==> src/rtl/mem_request_arbiter.sv <==
// rtl/mem_request_arbiter.sv - single-port RAM arbiter between instruction fetch and data memory requesters
// Optional feature macro: ARB_STARVE_GUARD_EN (forces an instruction grant after STARVE_LIMIT data grants)
`timescale 1ns/1ps

module mem_request_arbiter #(
    parameter int TIMEOUT      = 16,
    parameter int STARVE_LIMIT = 4
) (
    input  logic        CLK,
    input  logic        RST,
    input  logic        iREN,
    input  logic [31:0] iaddr,
    input  logic        dREN,
    input  logic        dWEN,
    input  logic [31:0] daddr,
    input  logic [31:0] dstore,
    input  logic [31:0] ramload,
    input  logic [1:0]  ramstate,
    output logic        ihit,
    output logic        dhit,
    output logic [31:0] iload,
    output logic [31:0] dload,
    output logic        ramREN,
    output logic        ramWEN,
    output logic [31:0] ramaddr,
    output logic [31:0] ramstore,
    output logic        mem_err
);

    typedef enum logic [1:0] {
        RAM_FREE   = 2'd0,
        RAM_BUSY   = 2'd1,
        RAM_ACCESS = 2'd2,
        RAM_ERROR  = 2'd3
    } ramstate_t;

    typedef enum logic [1:0] {
        IDLE = 2'd0,
        IACC = 2'd1,
        DACC = 2'd2,
        RESP = 2'd3
    } state_t;

    localparam int          WCW      = $clog2(TIMEOUT + 1);
    localparam logic [31:0] BAD_WORD = 32'hBAD1BAD1;

    // Reject configurations where a zero limit would make the counters meaningless.
    if (TIMEOUT < 1 || STARVE_LIMIT < 1) begin : g_bad_params
        $error("mem_request_arbiter: TIMEOUT and STARVE_LIMIT must both be at least 1");
    end

    state_t          state;
    logic            is_write;
    logic            withdrawn;
    logic [WCW-1:0]  wait_cnt;
    logic [WCW-1:0]  wait_inc;
    logic            data_req;
    logic            grant_i;
    logic            grant_d;
    logic            starve_force;
    logic            access_done;
    logic            access_fail;
    logic            timed_out;

    assign data_req = dREN | dWEN;

    // Saturating next value of the wait counter; a failure fires on the cycle
    // that would make the count of non-ACCESS cycles reach TIMEOUT.
    assign wait_inc    = (wait_cnt == WCW'(TIMEOUT)) ? wait_cnt : wait_cnt + 1'b1;
    assign access_done = (ramstate == RAM_ACCESS);
    assign timed_out   = !access_done && (wait_inc == WCW'(TIMEOUT));
    assign access_fail = (ramstate == RAM_ERROR) || timed_out;

`ifdef ARB_STARVE_GUARD_EN
    localparam int SCW = $clog2(STARVE_LIMIT + 1);

    logic [SCW-1:0] starve_cnt;

    assign starve_force = (starve_cnt == SCW'(STARVE_LIMIT));

    // Count data grants that bypassed a pending fetch; any fetch grant resets the count.
    always_ff @(posedge CLK) begin
        if (RST) begin
            starve_cnt <= '0;
        end else if (grant_i) begin
            starve_cnt <= '0;
        end else if (grant_d && iREN) begin
            starve_cnt <= starve_cnt + 1'b1;
        end
    end
`else
    assign starve_force = 1'b0;
`endif

    // Grant decision in IDLE: data wins (older instruction) unless the starvation guard trips.
    always_comb begin
        grant_i = 1'b0;
        grant_d = 1'b0;
        if (state == IDLE) begin
            if (iREN && starve_force) begin
                grant_i = 1'b1;
            end else if (data_req) begin
                grant_d = 1'b1;
            end else if (iREN) begin
                grant_i = 1'b1;
            end
        end
    end

    // Access sequencer: latch the winner, hold the RAM strobes until completion, then pulse the hit.
    always_ff @(posedge CLK) begin
        if (RST) begin
            state     <= IDLE;
            ihit      <= 1'b0;
            dhit      <= 1'b0;
            iload     <= '0;
            dload     <= '0;
            ramREN    <= 1'b0;
            ramWEN    <= 1'b0;
            ramaddr   <= '0;
            ramstore  <= '0;
            mem_err   <= 1'b0;
            is_write  <= 1'b0;
            withdrawn <= 1'b0;
            wait_cnt  <= '0;
        end else begin
            ihit <= 1'b0;
            dhit <= 1'b0;
            case (state)
                IDLE: begin
                    if (grant_d) begin
                        state     <= DACC;
                        ramaddr   <= daddr;
                        ramstore  <= dstore;
                        is_write  <= dWEN;
                        ramWEN    <= dWEN;
                        ramREN    <= ~dWEN;
                        withdrawn <= 1'b0;
                        wait_cnt  <= '0;
                    end else if (grant_i) begin
                        state     <= IACC;
                        ramaddr   <= iaddr;
                        is_write  <= 1'b0;
                        ramWEN    <= 1'b0;
                        ramREN    <= 1'b1;
                        withdrawn <= 1'b0;
                        wait_cnt  <= '0;
                    end
                end
                IACC: begin
                    if (!iREN) begin
                        withdrawn <= 1'b1;
                    end
                    if (access_done || access_fail) begin
                        if (access_done) begin
                            iload <= ramload;
                        end else begin
                            iload   <= BAD_WORD;
                            mem_err <= 1'b1;
                        end
                        // A fetch flushed at any point in the access completes silently.
                        ihit   <= iREN && !withdrawn;
                        ramREN <= 1'b0;
                        ramWEN <= 1'b0;
                        state  <= RESP;
                    end else begin
                        wait_cnt <= wait_inc;
                    end
                end
                DACC: begin
                    if (access_done || access_fail) begin
                        if (access_done) begin
                            if (!is_write) begin
                                dload <= ramload;
                            end
                        end else begin
                            dload   <= BAD_WORD;
                            mem_err <= 1'b1;
                        end
                        dhit   <= 1'b1;
                        ramREN <= 1'b0;
                        ramWEN <= 1'b0;
                        state  <= RESP;
                    end else begin
                        wait_cnt <= wait_inc;
                    end
                end
                default: begin
                    state <= IDLE;
                end
            endcase
        end
    end

endmodule

==> config.mk <==
export PLATFORM = asap7
export DESIGN_NAME = mem_request_arbiter
export DESIGN_NICKNAME = d
export VERILOG_FILES = /design/src/rtl/mem_request_arbiter.sv
export SDC_FILE = /design/constraint.sdc
export NUM_CORES = 1
export LEC_CHECK = 0
export ABC_AREA = 0
export ABC_CLOCK_PERIOD_IN_PS = 350
export BUFFER_PORTS_ARGS = -buffer_cell BUFx2_ASAP7_75t_R
export CAP_MARGIN = 20
export CORE_UTILIZATION = 50
export CORNER = TC
export CTS_CLUSTER_DIAMETER = 30
export DETAILED_ROUTE_END_ITERATION = 7
export MAX_ROUTING_LAYER = M5
export PLACE_DENSITY_LB_ADDON = 0.2
export SETUP_SLACK_MARGIN = 30.0
export SYNTH_ARGS = -nofsm -noshare
export SYNTH_HDL_FRONTEND = slang
export SYNTH_SLANG_ARGS = --single-unit
==> constraint.sdc <==
# times in ps, capacitances in fF
create_clock -name CLK -period 350 [get_ports CLK]
set_clock_uncertainty 20 [all_clocks]
set_input_delay 70 -clock CLK [delete_from_list [all_inputs] [get_ports CLK]]
set_output_delay 70 -clock CLK [all_outputs]
set_load 10 [all_outputs]
==> reports/results.txt, run 1 <==
status = completed
share of cells above drive strength 1 = 0.459
Max VDD drop = 0.00415 V
top-area cell type share of the netlist area = 0.429
WL M2 = 850 microns
area leader, netlist = DFFHQNx1
Iteration-0 DRC Markers = 200
via count = 7367
Initial Utilization = 0.507
Yosys reg bits = 142
Peak Freq = 3270 MHz
Hold Fails Final Rpt = 0
Slew headroom = 0.491
synth cell count leaders = INVx1 (160), DFFHQNx1 (142), OA211x2 (65)
adder-cell share of the synthesized area = 0
first-pass GRT wire length = 3.44 mm
Syn-to-layout area delta = 27.0%
xor-xnor portion of the synthesized cell area = 0.00181
CP Cell Sequence = OR4x1, NOR2x1, OR3x2, NAND2x2, BUFx6f, AOI211x1
Worst-Skew Late Latency = 84 ps
maximum buffer depth of the clock tree = 2
DRC = 0
via density per instance = 6.63
Final nets = 1131
crit end category = flip-flop
ys async rst share = 0
Arr. time, crit path = 358 ps
endpoints failing setup = 0
slew at the pin closest to its max-slew limit = 163 ps
peak per-stage delay on the critical path = 68 ps
CP startpoint kind = flip-flop
Max Cap Viol = 0
M4 WL = 288 microns
Seq/Total Area, Yosys = 0.429
non-filler cells in the finished layout = 1111
H-tree level count = 4
die height = 15.9 microns
All-Layer GR Usage = 0.137
top cells by area, synth = DFFHQNx1 (43%), OA211x2 (7.9%), INVx1 (7.3%), AOI211x1 (6.7%), OA22x2 (4.8%)
n_diodes = 0
CTS Sinks = 142
Hold Crit Class = in2reg
GRT overflow = 0
post-synthesis cell area = 96.4 sq um
Hold WS = 3.18 ps
total negative setup slack = 0 ps
GR Util M3 = 0.189
M3 wire len = 918 microns
Clk pin slew, worst setup/hold paths = 16 ps
post-synthesis compound-gate area fraction = 0.247
Final Power = 1.49 mW
post-synthesis simple-gate area fraction = 0.195
GRT M2 Usage = 0.232
Detailed Routing Iterations Pass 1 = 4
RSZ-0062 raised after global routing = false
Num CTS Buffers = 17
CP delay by family, top = simple AND/OR/NAND/NOR gates
die area = 252 sq um
Ys Warns = 1
Routed WL = 2.18 mm
Final Cycle Share = 0.874
TritonCTS clock tree = built
Ports = 268
power per cell area = 12200 nW/um^2
min Tclk post-route = 306 ps
Most used DFF post-synth = DFFHQNx1
syn_area_per_cell = 0.129 sq um
DRT antenna net count = 0
M4 Usage GRT = 0.0629
Port Buf Inserts = 267
Core Box Area = 190 sq um
Post-Syn Instances = 747
main combinational cell family by area after synthesis = compound AO/OA/AOI/OAI gates
number of global-route vias before repair = 7234
most frequent cell after synthesis = INVx1
setup ws final = 44.1 ps
Placed Cells = 1075
Place WS = 41.2 ps
CTS root buf = BUFx4
drt wl/cell = 1.96 microns
FF-to-FF setup slack = 44 ps
CP max FO = 18
DP Wirelength = 1.57 mm
GRT busiest layer = M2
Req. time, crit path = 402 ps
CP max stage cell = DFFHQNx1
Crit Path Class = reg2reg
Netlist cell types = 31
buffers plus inverters on the worst setup path = 1
largest net degree at the start of global routing = 72
DIE WIDTH = 15.9 microns
Net Count, Synth = 882
Row Count = 51
P_leak = 108 nW
Slew Viols, Final = 0
routability cong. = 0.615
-- stage by stage --
step	instance area, sq um	util
detailed placement	116	0.610
finish	122	0.643
CTS	122	0.642
global route	122	0.643
floorplan	96.4	-
global placement	116	0.610
-- repair_timing --
item                                    in CTS  in global routing
hold endpoints to repair                     2                  1
hold buffers                                 2                  1
gates resized for setup                      0                  1
setup buffers                                0                  1
endpoints found under the setup margin       0                 11
-- worst paths after layout --
| check | endpoint | start | depth (start not counted) |
|---|---|---|---|
| worst min-delay path | iload[18] | ramload[18] | 3 |
| worst max register to register | dload[6] | wait_cnt[2] | 6 |
| worst min register to register | ihit | withdrawn | 1 |
| worst max-delay path | dload[6] | wait_cnt[2] | 6 |
-- area by class of cell --
type | instances | area (sq um)
fillers | 1021 | 67.9
multi-input cells | 382 | 42.7
flip-flops and latches | 142 | 41.4
repair buffers | 293 | 22.4
inverters | 160 | 7.01
clock buffers | 21 | 4.43
well taps | 102 | 2.97
clock inverters | 11 | 1.56
-- worst register-to-register path, delay by kind of cell (launching register included) --
| family | cells | stage delay, ps |
|---|---|---|
| and+or+nand+nor | 4 | 137 |
| buffers and inverters | 1 | 40 |
| DFF | 1 | 68 |
| AOI/OAI and AO/OA | 1 | 28 |
-- layout by cell type, fill, tap and decap left out, types with 2 or more instances in the layout --
master    count
AND2x2        7
AND3x1       50
AND4x1       20
AO21x1       19
AO21x2       17
AO32x1        4
AOI211x1     37
BUFx10       17
BUFx2       270
BUFx24        2
BUFx3        14
BUFx6f        9
DFFHQNx1    141
INVx1       159
INVx3         2
INVx5         5
INVx6         2
NAND2x1      36
NAND2x2       2
NOR2x1       21
NOR3x1       14
OA211x2      65
OA21x2        7
OA22x2       32
OR2x2         4
OR3x1        38
OR4x1         2
-- report_power, final --
part,switching (mW),internal (mW)
logic,0.277,0.144
clock network,0.216,0.284
registers,0.0241,0.546
total,0.517,0.974
-- sequential cells by signal, indices dropped and copies added, names as in the netlist --
| signal | cells |
|---|---|
| dload | 32 |
| iload | 32 |
| ramaddr | 32 |
| ramstore | 32 |
| wait_cnt | 5 |
| state | 2 |
| dhit | 1 |
| ihit | 1 |
| is_write | 1 |
| mem_err | 1 |
| ramREN | 1 |
| ramWEN | 1 |
| withdrawn | 1 |
-- layer usage --
layer | share of wire | vias up
M6 | 0 | 0
M2 | 0.39 | 3760
M5 | 0.057 | 0
M4 | 0.13 | 137
M1 | - | 3008
M7 | 0 | -
M3 | 0.42 | 462
-- cells by family (layout without fill, tap and decap cells) --
family                 Yosys count  in the layout
buffers and inverters          223            485
AO/OA/AOI/OAI                  184            184
AND/OR/NAND/NOR                197            197
flip-flops                     142            142
XOR/XNOR                         1              1
No activity file was read; power rests on OpenSTA's default activity.
==> run 2: changes to the inputs <==
- ABC_CLOCK_PERIOD_IN_PS: 350 -> 370
- clock period: 350 -> 370 ps (I/O delays scaled with it)
==> run 2 against run 1 <==
Count of clock-buffer cells in the layout up 5. Via count about the same. Core utilization about the same. Flip-flop and latch count unchanged. Critical path depth stayed put. Die area did not move. Clock power increased by 8.8%. Cell area barely moved. Wire length down 2.5%. Final cell count is 0.99% lower. Global-route usage is 0.45 points lower. Hold slack improved by 0.48 ps. Critical path type unchanged. Largest power group is now the clock network.
==> reports/results.txt, run 2 (synthesized netlist as in run 1, its figures left out) <==
setup bufs post-CTS = 0 (unchanged)
total negative setup slack = 0 ps (unchanged)
All-Layer GR Usage = 0.133 (was 0.137)
most frequent cells in the layout = BUFx2 (267), INVx1 (159), DFFHQNx1 (142) (was BUFx2 (270), INVx1 (159), DFFHQNx1 (141))
Port Buf Inserts = 267 (unchanged)
R2R cell count = 6 (unchanged)
Final Cycle Share = 0.838 (was 0.874)
maximum buffer depth of the clock tree = 2 (unchanged)
P_leak = 108 nW (about the same)
CP max stage cell = DFFHQNx1 (unchanged)
TritonCTS clock tree = built (unchanged)
first-pass GRT wire length = 3.34 mm (was 3.44 mm)
drt wl/cell = 1.93 microns (was 1.96 microns)
DRT antenna net count = 0 (unchanged)
power per cell area = 12100 nW/um^2 (was 12200 nW/um^2)
FF-to-FF End = iload[1] (was dload[6])
Worst-Skew Late Latency = 83 ps (was 84 ps)
worst r2r src = wait_cnt[0] (was wait_cnt[2])
number of global-route vias before repair = 7148 (was 7234)
Slew Viols, Final = 0 (unchanged)
commonest non-fill, non-tap cell in the layout = BUFx2 (unchanged)
Hold Startpoint = dWEN (was ramload[18])
CTS Sinks = 142 (unchanged)
Crit Path Class = reg2reg (unchanged)
Peak Freq = 3220 MHz (was 3270 MHz)
CTS root buf = BUFx4 (unchanged)
Max Cap Viol = 0 (unchanged)
GRT overflow = 0 (unchanged)
die height = 15.9 microns (unchanged)
final instance area = 122 sq um (about the same)
n_diodes = 0 (unchanged)
Hold WS = 3.66 ps (was 3.18 ps)
setup ws final = 59.9 ps (was 44.1 ps)
Placed Area = 115 sq um (was 116 sq um)
Clk pin slew, worst setup/hold paths = 15 ps (was 16 ps)
status = completed (unchanged)
Final Power = 1.48 mW (was 1.49 mW)
M4 WL = 319 microns (was 288 microns)
H-tree level count = 4 (unchanged)
Place WS = 66.5 ps (was 41.2 ps)
Hold Crit Class = in2reg (unchanged)
Syn-to-layout area delta = 27.0% (about the same)
RSZ-0062 raised after global routing = false (unchanged)
via count = 7363 (was 7367)
Iteration-0 DRC Markers = 257 (was 200)
CP Cell Sequence = OR4x1, NOR2x1, OA31x2, BUFx6f, NOR3x1, AO21x2 (was OR4x1, NOR2x1, OR3x2, NAND2x2, BUFx6f, AOI211x1)
Slew headroom = 0.298 (was 0.491)
CP max FO = 48 (was 18)
Routed WL = 2.13 mm (was 2.18 mm)
slew at the pin closest to its max-slew limit = 225 ps (was 163 ps)
Num CTS Buffers = 17 (unchanged)
worst hold endpoint = ramWEN (was iload[18])
largest net degree at the start of global routing = 72 (unchanged)
routability cong. = 0.633 (was 0.615)
Detailed Routing Iterations Pass 1 = 3 (was 4)
Row Count = 51 (unchanged)
worst hold stages = 3 (unchanged)
Initial Utilization = 0.507 (unchanged)
endpoints failing setup = 0 (unchanged)
Ports = 268 (unchanged)
share of cells above drive strength 1 = 0.452 (was 0.459)
peak per-stage delay on the critical path = 72 ps (was 68 ps)
FF-to-FF setup slack = 60 ps (was 44 ps)
Final nets = 1121 (was 1131)
DRC = 0 (unchanged)
min Tclk post-route = 310 ps (was 306 ps)
Core Box Area = 190 sq um (unchanged)
CP startpoint kind = flip-flop (unchanged)
WL M2 = 798 microns (was 850 microns)
Req. time, crit path = 426 ps (was 402 ps)
DIE WIDTH = 15.9 microns (unchanged)
Hold Fails Final Rpt = 0 (unchanged)
crit end category = flip-flop (unchanged)
DP Wirelength = 1.53 mm (was 1.57 mm)
via density per instance = 6.69 (was 6.63)
Max VDD drop = 0.00373 V (was 0.00415 V)
die area = 252 sq um (unchanged)
M3 wire len = 876 microns (was 918 microns)
Arr. time, crit path = 366 ps (was 358 ps)
[run 2: cell types whose count changed in the layout (fill, tap and decap cells not counted), moves of 2 or more]
cell / previous run / this run
BUFx10: 17 / 22
BUFx24: 2 / 4
BUFx6f: 9 / 4
BUFx2: 270 / 267
INVx6: 2 / 0
INVx5: 5 / 2
BUFx3: 14 / 10
[run 2: worst max path at each step]
stage                            from   endpoint  slack [ps]  cells after the start
after global routing      wait_cnt[0]   iload[3]          48                      6
after global placement    wait_cnt[0]  iload[10]          70                      6
after CTS                 wait_cnt[0]   iload[1]          63                      6
after detailed placement  wait_cnt[0]  iload[10]          66                      6
after floorplan           wait_cnt[0]    mem_err          83                      7
final                     wait_cnt[0]   iload[1]          60                      6
[run 2: repair_timing]
item | in CTS | in global routing
hold buffers | 1 | 0
hold endpoints to repair | 1 | 0
resized for setup | 0 | 0
[run 2: per-layer routing]
layer | vias to the layer above | share of wire | track usage
M7 | - | 0 | -
M6 | 0 | 0 | -
M5 | 0 | 0.061 | 0.0398
M4 | 146 | 0.15 | 0.0729
M3 | 476 | 0.41 | 0.179
M2 | 3756 | 0.38 | 0.216
M1 | 2985 | - | -
[run 2: worst max-delay path, delay by kind of cell, from the launching register on]
family,cells,cell delay (ps)
buffers and inverters,1,40
DFF,1,72
and+or+nand+nor,3,99
AOI/OAI and AO/OA,2,64
[run 2: final cells by class]
class                      count  area [sq um]
multi-input combinational    382          42.7
inverter                     160          7.01
tap                          102          2.97
clock inverter                 5         0.919
clock buffer                  26          6.05
fill                        1072          67.9
sequential                   142          41.4
timing repair buffer         283          21.3
[run 2: per-stage QoR]
stage	instances	utilization
floorplan	747	-
global placement	1068	0.606
detailed placement	1068	0.606
CTS	1100	0.643
global route	1100	0.643
finish	1100	0.643
[run 2: report_power, final]
part           internal [mW]  leakage, nW  total, mW  switching [mW]
logic                  0.133         66.6      0.393           0.259
registers              0.517         31.8      0.541          0.0239
clock network          0.354         9.88      0.544           0.190
==> run 3: changes to the inputs <==
- ABC_CLOCK_PERIOD_IN_PS: 370 -> 255
- CORE_UTILIZATION: 50 -> 46
- clock period: 370 -> 255 ps (I/O delays scaled with it)
==> run 3 against run 2 <==
The run now ends with setup timing unresolved. Clock power increased by 37%. Non-clock buffer count increased by 295. Sequential share of layout area decreased by 8.1 points. Highest routed layer unchanged. Critical endpoint is now dload[17]. Final cell count increased by 27%.
==> reports/results.txt, run 3 (synthesized netlist as in run 1, its figures left out) <==
Hold Fails Final Rpt = 0 (unchanged)
worst hold stages = 3 (unchanged)
Placed Cells = 1100 (was 1068)
sequential share of power = 0.326 (was 0.366)
number of global-route vias before repair = 8799 (was 7148)
Syn-to-layout area delta = 66.8% (was 27.0%)
buffers plus inverters on the worst setup path = 1 (unchanged)
Max Cap Viol = 0 (unchanged)
sw frac = 0.328 (was 0.320)
DRC = 0 (unchanged)
peak per-stage delay on the critical path = 61 ps (was 72 ps)
total negative setup slack = -1096 ps (was 0 ps)
share of cells above drive strength 1 = 0.614 (was 0.452)
crit end category = flip-flop (unchanged)
setup ws final = -21.2 ps (was 59.9 ps)
n_diodes = 0 (unchanged)
Max VDD drop = 0.00596 V (was 0.00373 V)
Req. time, crit path = 303 ps (was 426 ps)
die height = 16.5 microns (was 15.9 microns)
worst hold endpoint = ramaddr[26] (was ramWEN)
drt wl/cell = 2.01 microns (was 1.93 microns)
Row Count = 53 (was 51)
CTS root buf = BUFx4 (unchanged)
min Tclk post-route = 276 ps (was 310 ps)
Peak Freq = 3620 MHz (was 3220 MHz)
largest net degree at the start of global routing = 58 (was 72)
Hold Startpoint = iaddr[26] (was dWEN)
Arr. time, crit path = 324 ps (was 366 ps)
H-tree level count = 4 (unchanged)
via count = 9032 (was 7363)
status = complete, but fails checks (was completed)
via density per instance = 6.45 (was 6.69)
Place WS = -19.6 ps (was 66.5 ps)
TritonCTS clock tree = built (unchanged)
routability cong. = 0.620 (was 0.633)
Hold Crit Class = in2reg (unchanged)
Initial Utilization = 0.467 (was 0.507)
Slew Viols, Final = 0 (unchanged)
power per cell area = 14900 nW/um^2 (was 12100 nW/um^2)
DRT antenna net count = 0 (unchanged)
FF-to-FF End = dload[17] (was iload[1])
failing checks = setup timing
Combinational Power Share = 0.362 (was 0.266)
Crit Path Class = reg2reg (unchanged)
CP delay by family, top = simple AND/OR/NAND/NOR gates (unchanged)
worst r2r src = wait_cnt[2] (was wait_cnt[0])
non-filler cells in the finished layout = 1401 (was 1100)
Port Buf Inserts = 267 (unchanged)
RSZ-0062 raised after global routing = true (was false)
Hold WS = 4.37 ps (was 3.66 ps)
All-Layer GR Usage = 0.155 (was 0.133)
Int Power = 1.61 mW (was 1.00 mW)
Clk pin slew, worst setup/hold paths = 16 ps (was 15 ps)
Detailed Routing Iterations Pass 1 = 4 (was 3)
CTS Sinks = 142 (unchanged)
CP max FO = 7 (was 48)
Final Power = 2.40 mW (was 1.48 mW)
Core Box Area = 206 sq um (was 190 sq um)
Num CTS Buffers = 17 (unchanged)
R2R cell count = 6 (unchanged)
Routed WL = 2.82 mm (was 2.13 mm)
CP startpoint kind = flip-flop (unchanged)
commonest non-fill, non-tap cell in the layout = BUFx2 (unchanged)
Final Cycle Share = 1.08 (was 0.838)
FF-to-FF setup slack = -21 ps (was 60 ps)
maximum buffer depth of the clock tree = 2 (unchanged)
Final nets = 1417 (was 1121)
GRT busiest layer = M2 (unchanged)
clock share of power = 0.311 (was 0.368)
first-pass GRT wire length = 4.16 mm (was 3.34 mm)
GRT overflow = 0 (unchanged)
die area = 271 sq um (was 252 sq um)
P_leak = 179 nW (was 108 nW)
M4 Usage GRT = 0.0577 (was 0.0729)
most frequent cells in the layout = BUFx2 (257), BUFx6f (164), BUFx3 (147) (was BUFx2 (267), INVx1 (159), DFFHQNx1 (142))
slew at the pin closest to its max-slew limit = 87.6 ps (was 225 ps)
switching power = 787 uW (was 473 uW)
Slew headroom = 0.726 (was 0.298)
endpoints failing setup = 90 (was 0)
CP Cell Sequence = OR4x1, NOR2x1, OR3x2, NAND2x2, BUFx6f, AO21x2 (was OR4x1, NOR2x1, OA31x2, BUFx6f, NOR3x1, AO21x2)
Worst-Skew Late Latency = 83 ps (about the same)
GR Util M3 = 0.232 (was 0.179)
Ports = 268 (unchanged)
DIE WIDTH = 16.5 microns (was 15.9 microns)
DP Wirelength = 1.61 mm (was 1.53 mm)
GRT M2 Usage = 0.257 (was 0.216)
CP max stage cell = DFFHQNx1 (unchanged)
Iteration-0 DRC Markers = 231 (was 257)
==> run 3: changes by cell type in the layout (fill, tap and decap cells not counted), sizes merged <==
cell | before | now
INV | 163 | 166
AND2 | 7 | 8
BUF | 309 | 601
CKINVDC | 2 | 3
==> run 3: through the flow <==
stage	util	cell area [sq um]
after floorplan	-	97.7
after global placement	0.577	119
after detailed placement	0.577	119
after CTS	0.743	153
after global routing	0.779	161
final	0.779	161
==> run 3: power groups by stage <==
stage	clock [mW]	combinational (mW)	sequential (mW)
after floorplan	0	0.473	0.801
after global placement	0	0.600	0.804
after detailed placement	0	0.600	0.804
after CTS	0.748	0.806	0.780
after global routing	0.769	0.893	0.784
final	0.746	0.869	0.782
==> run 3: what timing repair did <==
item                       CTS  global route
gates resized for setup    443            44
setup buffers               92            42
pin swaps                   49            39
setup endpoints to repair  274           274
hold buffers                96            27
cloned                      12             0
hold endpoints to repair   118            21
==> run 3: worst register-to-register path: cells and delay by family, from the launching register on <==
family / cells / stage delay [ps]
buffers and inverters: 1 / 29
and+or+nand+nor: 4 / 131
AOI/OAI and AO/OA: 1 / 21
DFF: 1 / 61
==> run 3: final cells by class <==
class / instances / area (sq um)
Fill cell: 821 / 45.5
Multi-Input combinational cell: 383 / 44.2
Clock inverter: 9 / 1.59
Timing Repair Buffer: 578 / 58.0
Clock buffer: 23 / 5.16
Tap cell: 106 / 3.09
Sequential cell: 142 / 41.4
Inverter: 160 / 7.33
==> run 3: how the worst max path moves through the flow <==
stage,startpoint,endpoint,slack [ps],cells past startpoint
2_1_floorplan,wait_cnt[0],mem_err,-30,7
3_3_place_gp,wait_cnt[1],iload[12],-15,5
3_5_place_dp,wait_cnt[1],iload[20],-20,5
4_1_cts,wait_cnt[2],iload[14],-18,6
5_1_grt,wait_cnt[2],dload[17],-30,6
6_report,wait_cnt[2],dload[17],-21,6
==> run 3: layer usage <==
metal  share of wire  wire length [microns]  vias up
M5             0.046                    129        0
M4              0.12                    326      147
M6                 0                      0        0
M7                 0                      0        -
M1                 -                      -     3579
M3              0.49                   1390      628
M2              0.35                    981     4678
